<file path="config.mk">
export PLATFORM = ihp-sg13g2
export DESIGN_NAME = inst_loader_flat
export DESIGN_NICKNAME = d
export VERILOG_FILES = /design/src/rtl/inst_loader_if.sv /design/src/rtl/inst_loader.sv /design/src/flat_wrapper.sv
export SDC_FILE = /design/constraint.sdc
export NUM_CORES = 1
export LEC_CHECK = 0
export ABC_AREA = 1
export ABC_CLOCK_PERIOD_IN_PS = 3700
export BUFFER_PORTS_ARGS = -buffer_cell sg13g2_buf_2
export CAP_MARGIN = 5
export CELL_PAD_IN_SITES_DETAIL_PLACEMENT = 0
export CELL_PAD_IN_SITES_GLOBAL_PLACEMENT = 1
export CORE_MARGIN = 25
export CORE_UTILIZATION = 45
export DETAILED_ROUTE_END_ITERATION = 8
export PLACE_DENSITY = 0.78
export SKIP_LAST_GASP = 1
export SLEW_MARGIN = 40
export SYNTH_ARGS = -nofsm -noshare
export SYNTH_HDL_FRONTEND = slang
export SYNTH_SLANG_ARGS = --single-unit
</file>
<file path="constraint.sdc">
create_clock -name wclk -period 3.7 [get_ports wclk]
set_input_delay 0.37 -clock wclk [delete_from_list [all_inputs] [get_ports wclk]]
set_output_delay 0.37 -clock wclk [all_outputs]
set_load 0.01 [all_outputs]
</file>
<file path="src/rtl/inst_loader_if.sv">
// Byte-stream input and instruction-memory write port of the boot loader.
// master = loader side, slave = byte source plus memory write port.
interface inst_loader_if #(
    parameter int AW = 32,
    parameter int IW = 32
);
    logic          byte_valid;
    logic [7:0]    byte_data;
    logic          byte_ready;
    logic          we;
    logic [AW-1:0] waddr;
    logic [IW-1:0] wdata;

    modport master (
        input  byte_valid, byte_data,
        output byte_ready, we, waddr, wdata
    );

    modport slave (
        output byte_valid, byte_data,
        input  byte_ready, we, waddr, wdata
    );
endinterface

</file>
<file path="src/rtl/inst_loader.sv">
// Boot-time instruction memory writer: takes a little-endian length header and
// word payload from a byte stream and issues one write strobe per assembled word.
module inst_loader #(
    parameter int AW    = 32,
    parameter int IW    = 32,
    parameter int DEPTH = 16
) (
    input  logic          wclk,
    input  logic          rst_n,
    input  logic          start,
    inst_loader_if.master bus,
    output logic          busy,
    output logic          done,
    output logic          err
);
    localparam int BPW = IW / 8;
    // One counter serves both the 4-byte header and the BPW-byte word.
    localparam int BIW = (BPW > 4) ? $clog2(BPW) : 2;
    localparam logic [32:0] CAP = 33'(1) << (DEPTH - 2);

    typedef enum logic [2:0] {
        S_IDLE, S_LEN, S_DATA, S_WRITE, S_DONE, S_ERR
    } state_t;

    state_t           state_reg, state_next;
    logic [31:0]      count_reg, count_next;
    logic [31:0]      word_idx_reg, word_idx_next;
    logic [BIW-1:0]   byte_idx_reg, byte_idx_next;
    logic [31:0]      n_full;

    // Header bytes shift in from the top, so the first byte ends up in [7:0].
    assign n_full = {bus.byte_data, count_reg[31:8]};

    always_ff @(posedge wclk or negedge rst_n) begin
        if (!rst_n) begin
            state_reg    <= S_IDLE;
            count_reg    <= '0;
            word_idx_reg <= '0;
            byte_idx_reg <= '0;
        end else begin
            state_reg    <= state_next;
            count_reg    <= count_next;
            word_idx_reg <= word_idx_next;
            byte_idx_reg <= byte_idx_next;
        end
    end

    always_comb begin
        state_next     = state_reg;
        count_next     = count_reg;
        word_idx_next  = word_idx_reg;
        byte_idx_next  = byte_idx_reg;
        bus.byte_ready = 1'b0;
        bus.we         = 1'b0;
        busy           = 1'b0;
        done           = 1'b0;
        err            = 1'b0;

        case (state_reg)
            S_IDLE: begin
                if (start) begin
                    state_next    = S_LEN;
                    count_next    = '0;
                    word_idx_next = '0;
                    byte_idx_next = '0;
                end
            end
            S_LEN: begin
                bus.byte_ready = 1'b1;
                busy           = 1'b1;
                if (bus.byte_valid) begin
                    count_next    = n_full;
                    byte_idx_next = byte_idx_reg + BIW'(1);
                    if (byte_idx_reg == BIW'(3)) begin
                        byte_idx_next = '0;
                        if (n_full == 32'd0)
                            state_next = S_DONE;
                        else if ({1'b0, n_full} > CAP)
                            state_next = S_ERR;
                        else
                            state_next = S_DATA;
                    end
                end
            end
            S_DATA: begin
                bus.byte_ready = 1'b1;
                busy           = 1'b1;
                if (bus.byte_valid) begin
                    if (byte_idx_reg == BIW'(BPW - 1)) begin
                        byte_idx_next = '0;
                        state_next    = S_WRITE;
                    end else begin
                        byte_idx_next = byte_idx_reg + BIW'(1);
                    end
                end
            end
            S_WRITE: begin
                bus.we        = 1'b1;
                busy          = 1'b1;
                word_idx_next = word_idx_reg + 32'd1;
                if (word_idx_reg + 32'd1 == count_reg)
                    state_next = S_DONE;
                else
                    state_next = S_DATA;
            end
            S_DONE: begin
                done = 1'b1;
                if (start) begin
                    state_next    = S_LEN;
                    count_next    = '0;
                    word_idx_next = '0;
                    byte_idx_next = '0;
                end
            end
            S_ERR: begin
                err = 1'b1;
                if (start) begin
                    state_next    = S_LEN;
                    count_next    = '0;
                    word_idx_next = '0;
                    byte_idx_next = '0;
                end
            end
            default: state_next = S_IDLE;
        endcase
    end

    // Word address wraps within the memory; upper and lower bits stay zero.
    assign bus.waddr = AW'({word_idx_reg[DEPTH-3:0], 2'b00});

    // One byte lane per generate block; lane k holds byte k of the current word.
    for (genvar gi = 0; gi < BPW; gi++) begin : g_lane
        logic [7:0] lane_reg;

        always_ff @(posedge wclk or negedge rst_n) begin
            if (!rst_n)
                lane_reg <= '0;
            else if (state_reg == S_DATA && bus.byte_valid && byte_idx_reg == BIW'(gi))
                lane_reg <= bus.byte_data;
        end

        assign bus.wdata[8*gi +: 8] = lane_reg;
    end
endmodule

</file>
<file path="src/flat_wrapper.sv">
// flat-port wrapper written by rule: the top's interface ports become plain ports
module inst_loader_flat 
#(
    parameter int AW    = 32,
    parameter int IW    = 32,
    parameter int DEPTH = 16
)
  (wclk, rst_n, start, busy, done, err, bus_byte_valid, bus_byte_data, bus_byte_ready, bus_we, bus_waddr, bus_wdata);
  inst_loader_if #(.AW(AW), .IW(IW)) bus_i ();
  input  logic wclk;
  input  logic rst_n;
  input  logic start;
  output logic busy;
  output logic done;
  output logic err;
  input wire logic [$bits(bus_i.byte_valid)-1:0] bus_byte_valid;
  input wire logic [$bits(bus_i.byte_data)-1:0] bus_byte_data;
  output wire logic [$bits(bus_i.byte_ready)-1:0] bus_byte_ready;
  output wire logic [$bits(bus_i.we)-1:0] bus_we;
  output wire logic [$bits(bus_i.waddr)-1:0] bus_waddr;
  output wire logic [$bits(bus_i.wdata)-1:0] bus_wdata;
  assign bus_i.byte_valid = bus_byte_valid;
  assign bus_i.byte_data = bus_byte_data;
  assign bus_byte_ready = bus_i.byte_ready;
  assign bus_we = bus_i.we;
  assign bus_waddr = bus_i.waddr;
  assign bus_wdata = bus_i.wdata;
  inst_loader #(.AW(AW), .IW(IW), .DEPTH(DEPTH)) u_core (.wclk(wclk), .rst_n(rst_n), .start(start), .bus(bus_i), .busy(busy), .done(done), .err(err));
endmodule
</file>
==> results.toml, run 1 <==
[logic_synthesis]
avgSynthCellArea_um2 = 14.65
yosysUniqueCellTypes = 22
ys_warn_count = 1
netlist.area_leader.share_pct = 51.64
syn_inst = 654
synth_area_leaders = "dfrbpq_1, nand2_1, o21ai_1"
yosys.area.top_type = "dfrbpq_1"
synth_seq_cells = 101
synth_area_mm2 = 0.009582
seq_area_frac_synth_pct = 51.64

[sta]
hold_viol = 0
max_freq_mhz = 307.6
drv_fanout = 1
setup_violations = 0
fin_ws_ns = 0.4492
post-route-period-util_pct = 87.86
period_needed_ns = 3.251
relSlewSlack_pct = 89.97
worst_slew_pin_slew_ns = 0.2514
skew_ns = 0.004565
rsz0062_at_grt = "no"
slew_violations = 0
tns_ns = 0

[route]
ant_nets = 0
metal2_length_mm = 9.597
first_pass_iters = 4
wl_metal3_mm = 8.610
drtIter0Drc = 210
wl_metal4_um = 186
drc = 0
wirelength_mm = 18.39
vias = 4445
via_per_inst = 5.903
avgRoutedWirePerCell_um = 24.43

[setup_path]
path_max_fanout = 8
end_kind = "register"
rr_worst_depth = 18
start_kind = "register"
r2r-end = "u_core.state_reg[2]"
reg2reg_slack_ns = 0.45
path_class = "reg -> reg"
r2r-start = "u_core.word_idx_reg[0]"
crit_required_ns = 3.87
worstPathArrival_ns = 3.42

[global_routing]
gr-total-overflow = 0
grt_max_degree = 17
antenna_found_initial = 0
grt_use_total_pct = 6.424
grt_first_pass_wirelength_mm = 28.93
grt_pass1_vias = 4505

[pwr]
power_leakage_uw = 0.6710
ir_drop_mv = 6.761
power.density_mw_per_mm2 = 339.1

[final_layout]
diodes = 0
layout_commonest_cell = "nand2_1"
fin_nets = 756
final_cell_mix = "nand2_1, dfrbpq_1, o21ai_1, inv_1, nand3_1"
finalInstanceArea_mm2 = 0.01098
drive_gt1_share_pct = 11.95
syn_to_final_growth_pct = 14.54

[clock_network]
cts_resized = 0
cts_inserted_buffers = 17
clk_pin_slew_ns = 0.03
clockBufferDepth = 2
clockRootBuffer = "buf_8"
cts_sinks = 101
cts_tree = "done"
htree_num_levels = 4
clock_latency_ns = 0.29

[place]
place_congestion = 0.5742
dpl.hpwl_mm = 14.83
port_buffers = 62
place_area_mm2 = 0.01015
place_ws_ns = 0.4288

[die]
core_mm2 = 0.02089
nWellTaps = 0
io_pins = 81
row_count = 38
die_h_um = 195.9
fp.dieW_um = 195.9
initial_core_util_pct = 45.87
dieArea_mm2 = 0.03838

[run_status]
violations = "fanout limit"
status = "complete, but fails checks"

[min_path]
hold_class = "in -> reg"
min_from = "bus_byte_data[6]"
min_to = "u_core.count_reg[30]"
holdPathStages = 3

[job]
drv_cap = 0
==> layer usage <==
metal / track usage, % / vias to the layer above / share of wire, %
Metal2: 15.40 / 2036 / 52
Metal1: - / 2361 / -
Metal5: 0 / - / 0
Metal3: 10.78 / 48 / 47
Metal4: 0 / 0 / 1.0
==> cell type report <==
class	instances	area, um^2
clock buffers	17	749.3
inverters	76	413.7
flip-flops and latches	101	4948
multi-input cells	418	3747
clock inverters	11	59.88
repair buffers	112	927.2
fillers	1234	9916
tie cells	18	130.6
==> synthesized netlist by cell type (all sizes together) <==
| library cell | number |
|---|---|
| nand2b | 4 |
| xnor2 | 25 |
| nor2 | 20 |
| nand4 | 14 |
| tielo | 1 |
| nand2 | 148 |
| inv | 76 |
| nand3b | 1 |
| nor4 | 4 |
| nor3 | 20 |
| buf | 58 |
| a21oi | 7 |
| nand3 | 70 |
| xor2 | 4 |
| o21ai | 100 |
| dfrbpq | 101 |
| a22oi | 1 |
==> kinds of logic (layout without fill, tap and decap cells) <==
| family | Yosys count | in the layout | synth area share (%) |
|---|---|---|---|
| buffers and inverters | 134 | 216 | 9.184 |
| and+or+nand+nor | 281 | 281 | 24.41 |
| xor gates and xnor gates | 29 | 29 | 4.393 |
| DFF | 101 | 101 | 51.64 |
| other | 1 | 18 | 0.07574 |
| AOI/OAI and AO/OA | 108 | 108 | 10.30 |
==> through the flow <==
step / total power, uW / hold slack, ns / std cells / util (%)
CTS: 3750 / 0.2382 / 751 / 52.46
global placement: 2750 / 0.2787 / 723 / 48.58
floorplan: 2446 / 0.2723 / 671 / -
detailed placement: 2763 / 0.2823 / 723 / 48.58
global route: 3902 / 0.2515 / 753 / 52.54
finish: 3722 / 0.2610 / 753 / 52.54
==> how the worst max path moves through the flow <==
stage	startpoint	endpoint	slack (ns)	cells after the start
after floorplan	u_core.word_idx_reg[0]	u_core.state_reg[2]	0.95	19
after global placement	u_core.word_idx_reg[0]	u_core.state_reg[2]	0.54	17
after detailed placement	u_core.word_idx_reg[0]	u_core.state_reg[2]	0.43	17
after CTS	u_core.word_idx_reg[0]	u_core.state_reg[2]	0.41	17
after global routing	u_core.word_idx_reg[0]	u_core.state_reg[2]	0.04	18
final	u_core.word_idx_reg[0]	u_core.state_reg[2]	0.45	18
==> where the power goes <==
group | switching, uW | total (uW) | internal, uW
Clock | 327 | 983 | 655
Sequential | 113 | 1920 | 1810
Combinational | 528 | 817 | 289
Total | 968 | 3720 | 2750
==> worst max-delay path, stage by stage, from the launching register on <==
cell	delay, ns
dfrbpq_1	0.25
nand3_1	0.20
nor3_2	0.13
nand4_1	0.12
buf_2	0.12
nor3_2	0.12
nand4_1	0.25
nor3_2	0.14
nand4_1	0.23
nor3_2	0.15
nand3_1	0.18
nor3_2	0.15
nand3_1	0.23
nor3_2	0.16
nand3_1	0.16
xor2_1	0.15
xnor2_1	0.12
nand4_1	0.15
a21oi_1	0.09
==> what timing repair did <==
action / CTS / global route
endpoints found under the setup margin: 0 / 2
hold buffers: 0 / 0
setup buffers: 0 / 2
No activity file was read; power rests on OpenSTA's default activity.
==> run 2: changes to the inputs <==
- PLACE_DENSITY: 0.78 -> 0.81
==> run 2 against run 1 <==
The flow still finishes with violations (fanout limit). Hold slack gained 0.0060 ns. First-iteration DRC count is 14% higher. Die area is the same. Cell count down 0.66%. Routed wire length rose by 1.3%. Via count increased by 1.3%. Clock skew about the same. Combinational power up 0.9%. Largest power group unchanged.
==> results.toml, run 2 (synthesized netlist as in run 1, its figures left out) <==
[run_status]
status = "complete, but fails checks"
violations = "fanout limit"

[setup_path]
slowest_stage = "dfrbpq_1"
crit_top_cell = "nor3_2"
slowest_delay_ns = 0.26
crit_chain = "nand3_1, nor3_2, nand4_1, nor3_2, nand4_1, nor3_2, nand4_1, nor3_2, nand3_1, nor3_2, nand3_1, nor3_2, nand3_1, xor2_1, xnor2_1, nand4_1, a21oi_1"
crit_required_ns = 3.87
path_delay_family = "simple AND/OR/NAND/NOR gates"
crit_buf_inv = 0
worstPathArrival_ns = 3.49
end_kind = "register"
path_max_fanout = 8
start_kind = "register"
path_class = "reg -> reg"

[final_layout]
finalInstanceArea_mm2 = 0.01094
layout_commonest_cell = "nand2_1"
syn_to_final_growth_pct = 14.15
drive_gt1_share_pct = 11.90
final_core_util_pct = 52.35
diodes = 0
fin_nets = 751
final_cell_mix = "nand2_1, dfrbpq_1, o21ai_1, inv_1, nand3_1"

[clock_network]
clockBufferDepth = 2
cts_inserted_buffers = 17
clock_latency_ns = 0.30
htree_num_levels = 4
clockRootBuffer = "buf_8"
cts_resized = 0
clk_pin_slew_ns = 0.03
postCtsSetupBuffers = 0
cts_tree = "done"
hold_buffers = 0
cts_sinks = 101

[die]
nWellTaps = 0
initial_core_util_pct = 45.87
row_count = 38
core_mm2 = 0.02089
die_h_um = 195.9
fp.dieW_um = 195.9
dieArea_mm2 = 0.03838
io_pins = 81

[pwr]
p_sw_uw = 988.0
internal_power_uw = 2751
power.density_mw_per_mm2 = 341.9
seqPwrFrac_pct = 51.5
ir_drop_mv = 4.579
power_leakage_uw = 0.6759
switching_share_pct = 26.42
p_clk_share_pct = 26.5
combPwrFrac_pct = 22.0

[sta]
fin_ws_ns = 0.3771
skew_ns = 0.004747
whs_ns = 0.2671
tns_ns = 0
rsz0062_at_grt = "no"
hold_viol = 0
slew_violations = 0
worst_slew_pin_slew_ns = 0.2923
max_freq_mhz = 300.9
setup_violations = 0
post-route-period-util_pct = 89.81
relSlewSlack_pct = 88.34
drv_fanout = 1
period_needed_ns = 3.323

[global_routing]
grt_first_pass_wirelength_mm = 29.32
grt_use_total_pct = 6.532
gr-total-overflow = 0
grt_max_degree = 17
antenna_found_initial = 0
grt_pass1_vias = 4562

[route]
ant_nets = 0
wl_metal4_um = 628
vias = 4503
wl_metal3_mm = 8.143
avgRoutedWirePerCell_um = 24.92
drc = 0
drtIter0Drc = 239
first_pass_iters = 4
via_per_inst = 6.020
metal2_length_mm = 9.865
wirelength_mm = 18.64

[place]
place_area_mm2 = 0.01013
place_ws_ns = 0.3921
port_buffers = 62
place_congestion = 0.5432
dpl.hpwl_mm = 14.64

[job]
drv_cap = 0

[min_path]
hold_class = "in -> reg"
run 2: changes by cell type in the layout (fill, tap and decap cells not counted), sizes merged:
cell,before,now
buf,129,124
run 2: path summary, 6_finish.rpt:
check / start / endpoint / slack [ns] / depth (start not counted)
worst min-delay path: bus_byte_data[2] / u_core.count_reg[26] / 0.27 / 3
worst max register to register: u_core.word_idx_reg[0] / u_core.state_reg[2] / 0.38 / 17
max in group asynchronous: rst_n / u_core.count_reg[16] / 2.37 / 5
min in group asynchronous: rst_n / u_core.g_lane[2].lane_reg[7] / 0.30 / 1
worst max-delay path: u_core.word_idx_reg[0] / u_core.state_reg[2] / 0.38 / 17
worst min register to register: u_core.g_lane[1].lane_reg[1] / u_core.g_lane[1].lane_reg[1] / 0.29 / 2
run 2: cell type report:
cell class	instances	area (um^2)
timing repair buffer	107	889.1
sequential	101	4948
tie	18	130.6
inverter	76	413.7
clock inverter	11	59.88
fill	1193	9954
clock buffer	17	749.3
multi-input combinational	418	3747
run 2: stage by stage:
stage | power (uW) | cells
floorplan | 2446 | 671
CTS | 3765 | 748
global route | 3924 | 748
detailed placement | 2766 | 720
global placement | 2750 | 720
finish | 3739 | 748
run 2: power groups by stage:
stage          clock (uW)  combinational [uW]  sequential (uW)
4_1_cts              1000                 836             1920
5_1_grt              1050                 931             1940
3_5_place_dp            0                 830             1940
3_3_place_gp            0                 815             1940
6_report              991                 824             1920
2_1_floorplan           0                 518             1930
run 2: tightest hold or removal path, stage by stage:
cell and delay (ns):
buf_2 0.07, nand3_1 0.04, o21ai_1 0.04
run 2: layer usage:
metal | share of wire, % | global-route usage [%]
Metal3 | 44 | 10.17
Metal5 | 0 | 0
Metal4 | 3.4 | 0.1833
Metal2 | 53 | 16.49
==> run 3: changes to the inputs <==
- ABC_AREA: 1 -> default
- ABC_CLOCK_PERIOD_IN_PS: 3700 -> 3000
- CORE_UTILIZATION: 45 -> 42
- PLACE_DENSITY: 0.81 -> 0.77
- clock period: 3.7 -> 3 ns (I/O delays scaled with it)
==> run 3 against run 2 <==
The flow still finishes with violations (fanout limit). Clock skew is 0.00081 ns lower. Highest routed layer unchanged. Routed wire length grew 23%. Die area rose by 15%. Sequential share of layout area decreased by 3.8 points. Via count increased by 11%. Cell count grew 2.4%. Hold slack worse by 0.055 ns. Utilization down 5.3 points. Fmax increased by 63%.
==> results.toml, run 3 <==
[run_status]
status = "complete, but fails checks"
violations = "fanout limit"

[die]
row_count = 42
die_h_um = 210.4
nWellTaps = 0
dieArea_mm2 = 0.04428
io_pins = 81
core_mm2 = 0.02538
fp.dieW_um = 210.4
initial_core_util_pct = 42.59

[setup_path]
r2r-start = "u_core.word_idx_reg[7]"
start_kind = "register"
rr_worst_depth = 8
reg2reg_slack_ns = 0.96
end_kind = "register"
crit_required_ns = 3.17
path_max_fanout = 7
r2r-end = "u_core.state_reg[1]"
path_class = "reg -> reg"
worstPathArrival_ns = 2.21

[global_routing]
metal2_usage_pct = 16.44
grt_pass1_vias = 5097
top_usage_layer = "Metal2"
use_metal3_pct = 11.81
grt_use_total_pct = 6.995
antenna_found_initial = 0
grt_max_degree = 17
gr-total-overflow = 0
grtUsagemetal4_pct = 0.2062
grt_first_pass_wirelength_mm = 35.51

[final_layout]
final_cell_count_no_fill = 766
fin_nets = 769
seqCellArea_mm2 = 0.004948
final_core_util_pct = 47.03
multi_input_area_mm2 = 0.004823
final_cell_mix = "dfrbpq_1, o21ai_1, buf_2, inv_1, nand3_1"
syn_to_final_growth_pct = 10.41
layout_commonest_cell = "dfrbpq_1"
drive_gt1_share_pct = 11.36
fillers = 1469
finalInstanceArea_mm2 = 0.01193
diodes = 0

[route]
wirelength_mm = 23.00
ant_nets = 0
vias = 4999
via_per_inst = 6.526
drtIter0Drc = 307
avgRoutedWirePerCell_um = 30.03
first_pass_iters = 4
drc = 0

[logic_synthesis]
seq_area_frac_synth_pct = 45.78
avgSynthCellArea_um2 = 15.60
synth_seq_cells = 101
ys.flop_type = "dfrbpq_1"
synth_commonest_cells = "dfrbpq_1, o21ai_1, buf_1, nand3_1, inv_1"
synth_area_mm2 = 0.01081
syn_inst = 693
netlist.area_leader.share_pct = 45.78
yosys.area.top_type = "dfrbpq_1"
synthMostInstantiatedCell = "dfrbpq_1"
ys_warn_count = 1
synth_area_leaders = "dfrbpq_1, o21ai_1, mux2_1"
yosysUniqueCellTypes = 33

[job]
drv_cap = 0

[place]
dp_cells = 738
place_congestion = 0.5312
port_buffers = 62
place_area_mm2 = 0.01112
dpl.hpwl_mm = 18.20

[sta]
hold_viol = 0
post-route-period-util_pct = 67.94
setup_violations = 0
tns_ns = 0
worst_slew_pin_slew_ns = 0.5561
whs_ns = 0.2121
max_freq_mhz = 490.6
skew_ns = 0.003938
drv_fanout = 1
period_needed_ns = 2.038
slew_violations = 0
relSlewSlack_pct = 77.82
rsz0062_at_grt = "no"

[min_path]
holdPathStages = 3
min_from = "bus_byte_data[1]"
hold_class = "in -> reg"
min_to = "u_core.count_reg[25]"

[clock_network]
cts_tree = "done"
hold_buffers = 0
clk_pin_slew_ns = 0.03
postCtsSetupBuffers = 0
cts_inserted_buffers = 17
htree_num_levels = 4
clock_latency_ns = 0.30
clockRootBuffer = "buf_8"
cts_resized = 0
cts_sinks = 101
clockBufferDepth = 2

[pwr]
power.density_mw_per_mm2 = 367.0
power_leakage_uw = 0.9037
ir_drop_mv = 6.855
[run 3: worst max-delay path by stage]
stage	depth (start not counted)	slack, ns	end	from
2_1_floorplan	10	1.36	u_core.state_reg[1]	u_core.word_idx_reg[10]
3_3_place_gp	10	1.04	u_core.state_reg[1]	u_core.word_idx_reg[2]
3_5_place_dp	8	0.96	u_core.state_reg[1]	u_core.word_idx_reg[7]
4_1_cts	8	0.95	u_core.state_reg[1]	u_core.word_idx_reg[7]
5_1_grt	8	0.73	u_core.state_reg[1]	u_core.word_idx_reg[7]
6_report	8	0.96	u_core.state_reg[1]	u_core.word_idx_reg[7]
[run 3: per-stage QoR]
step / power [uW] / worst slack [ns]
2_1_floorplan: 2876 / 1.360
5_1_grt: 4580 / 0.7269
4_1_cts: 4399 / 0.9497
6_report: 4380 / 0.9617
3_5_place_dp: 3173 / 0.9585
3_3_place_gp: 3155 / 1.037
[run 3: metal layers]
metal   share of wire, %  vias up  routed length, um
Metal5                 0        -                  0
Metal1                 -     2560                  -
Metal2                49     2323              11280
Metal4               3.5        0                798
Metal3                48      116              10930
[run 3: cell families (layout without fill, tap and decap cells)]
| group | Yosys count | in the layout | share of synthesized area (%) |
|---|---|---|---|
| AND/OR/NAND/NOR | 245 | 245 | 21.29 |
| AO/OA/AOI/OAI | 139 | 139 | 12.23 |
| buffers and inverters | 136 | 192 | 9.535 |
| flip-flops | 101 | 101 | 45.78 |
| multiplexers | 41 | 41 | 7.068 |
| XOR/XNOR | 30 | 30 | 4.029 |
| other | 1 | 18 | 0.06715 |
[run 3: area by class of cell]
cell class	count	area share (%)
Clock buffer	17	6.279
Clock inverter	11	0.5017
Timing Repair Buffer	117	8.104
Tie cell	18	1.095
Inverter	47	2.144
Sequential cell	101	41.46
Multi-Input combinational cell	455	40.41
[run 3: power breakdown]
part | internal [uW] | switching [uW]
clock | 809 | 407
sequential | 2100 | 177
combinational | 360 | 521
[run 3: critical path: stages (launching register included)]
cell	delay [ns]
dfrbpq_1	0.26
nand4_1	0.38
nor2_1	0.29
and2_1	0.23
xnor2_1	0.10
or4_1	0.23
a221oi_1	0.14
and4_1	0.21
a221oi_1	0.07
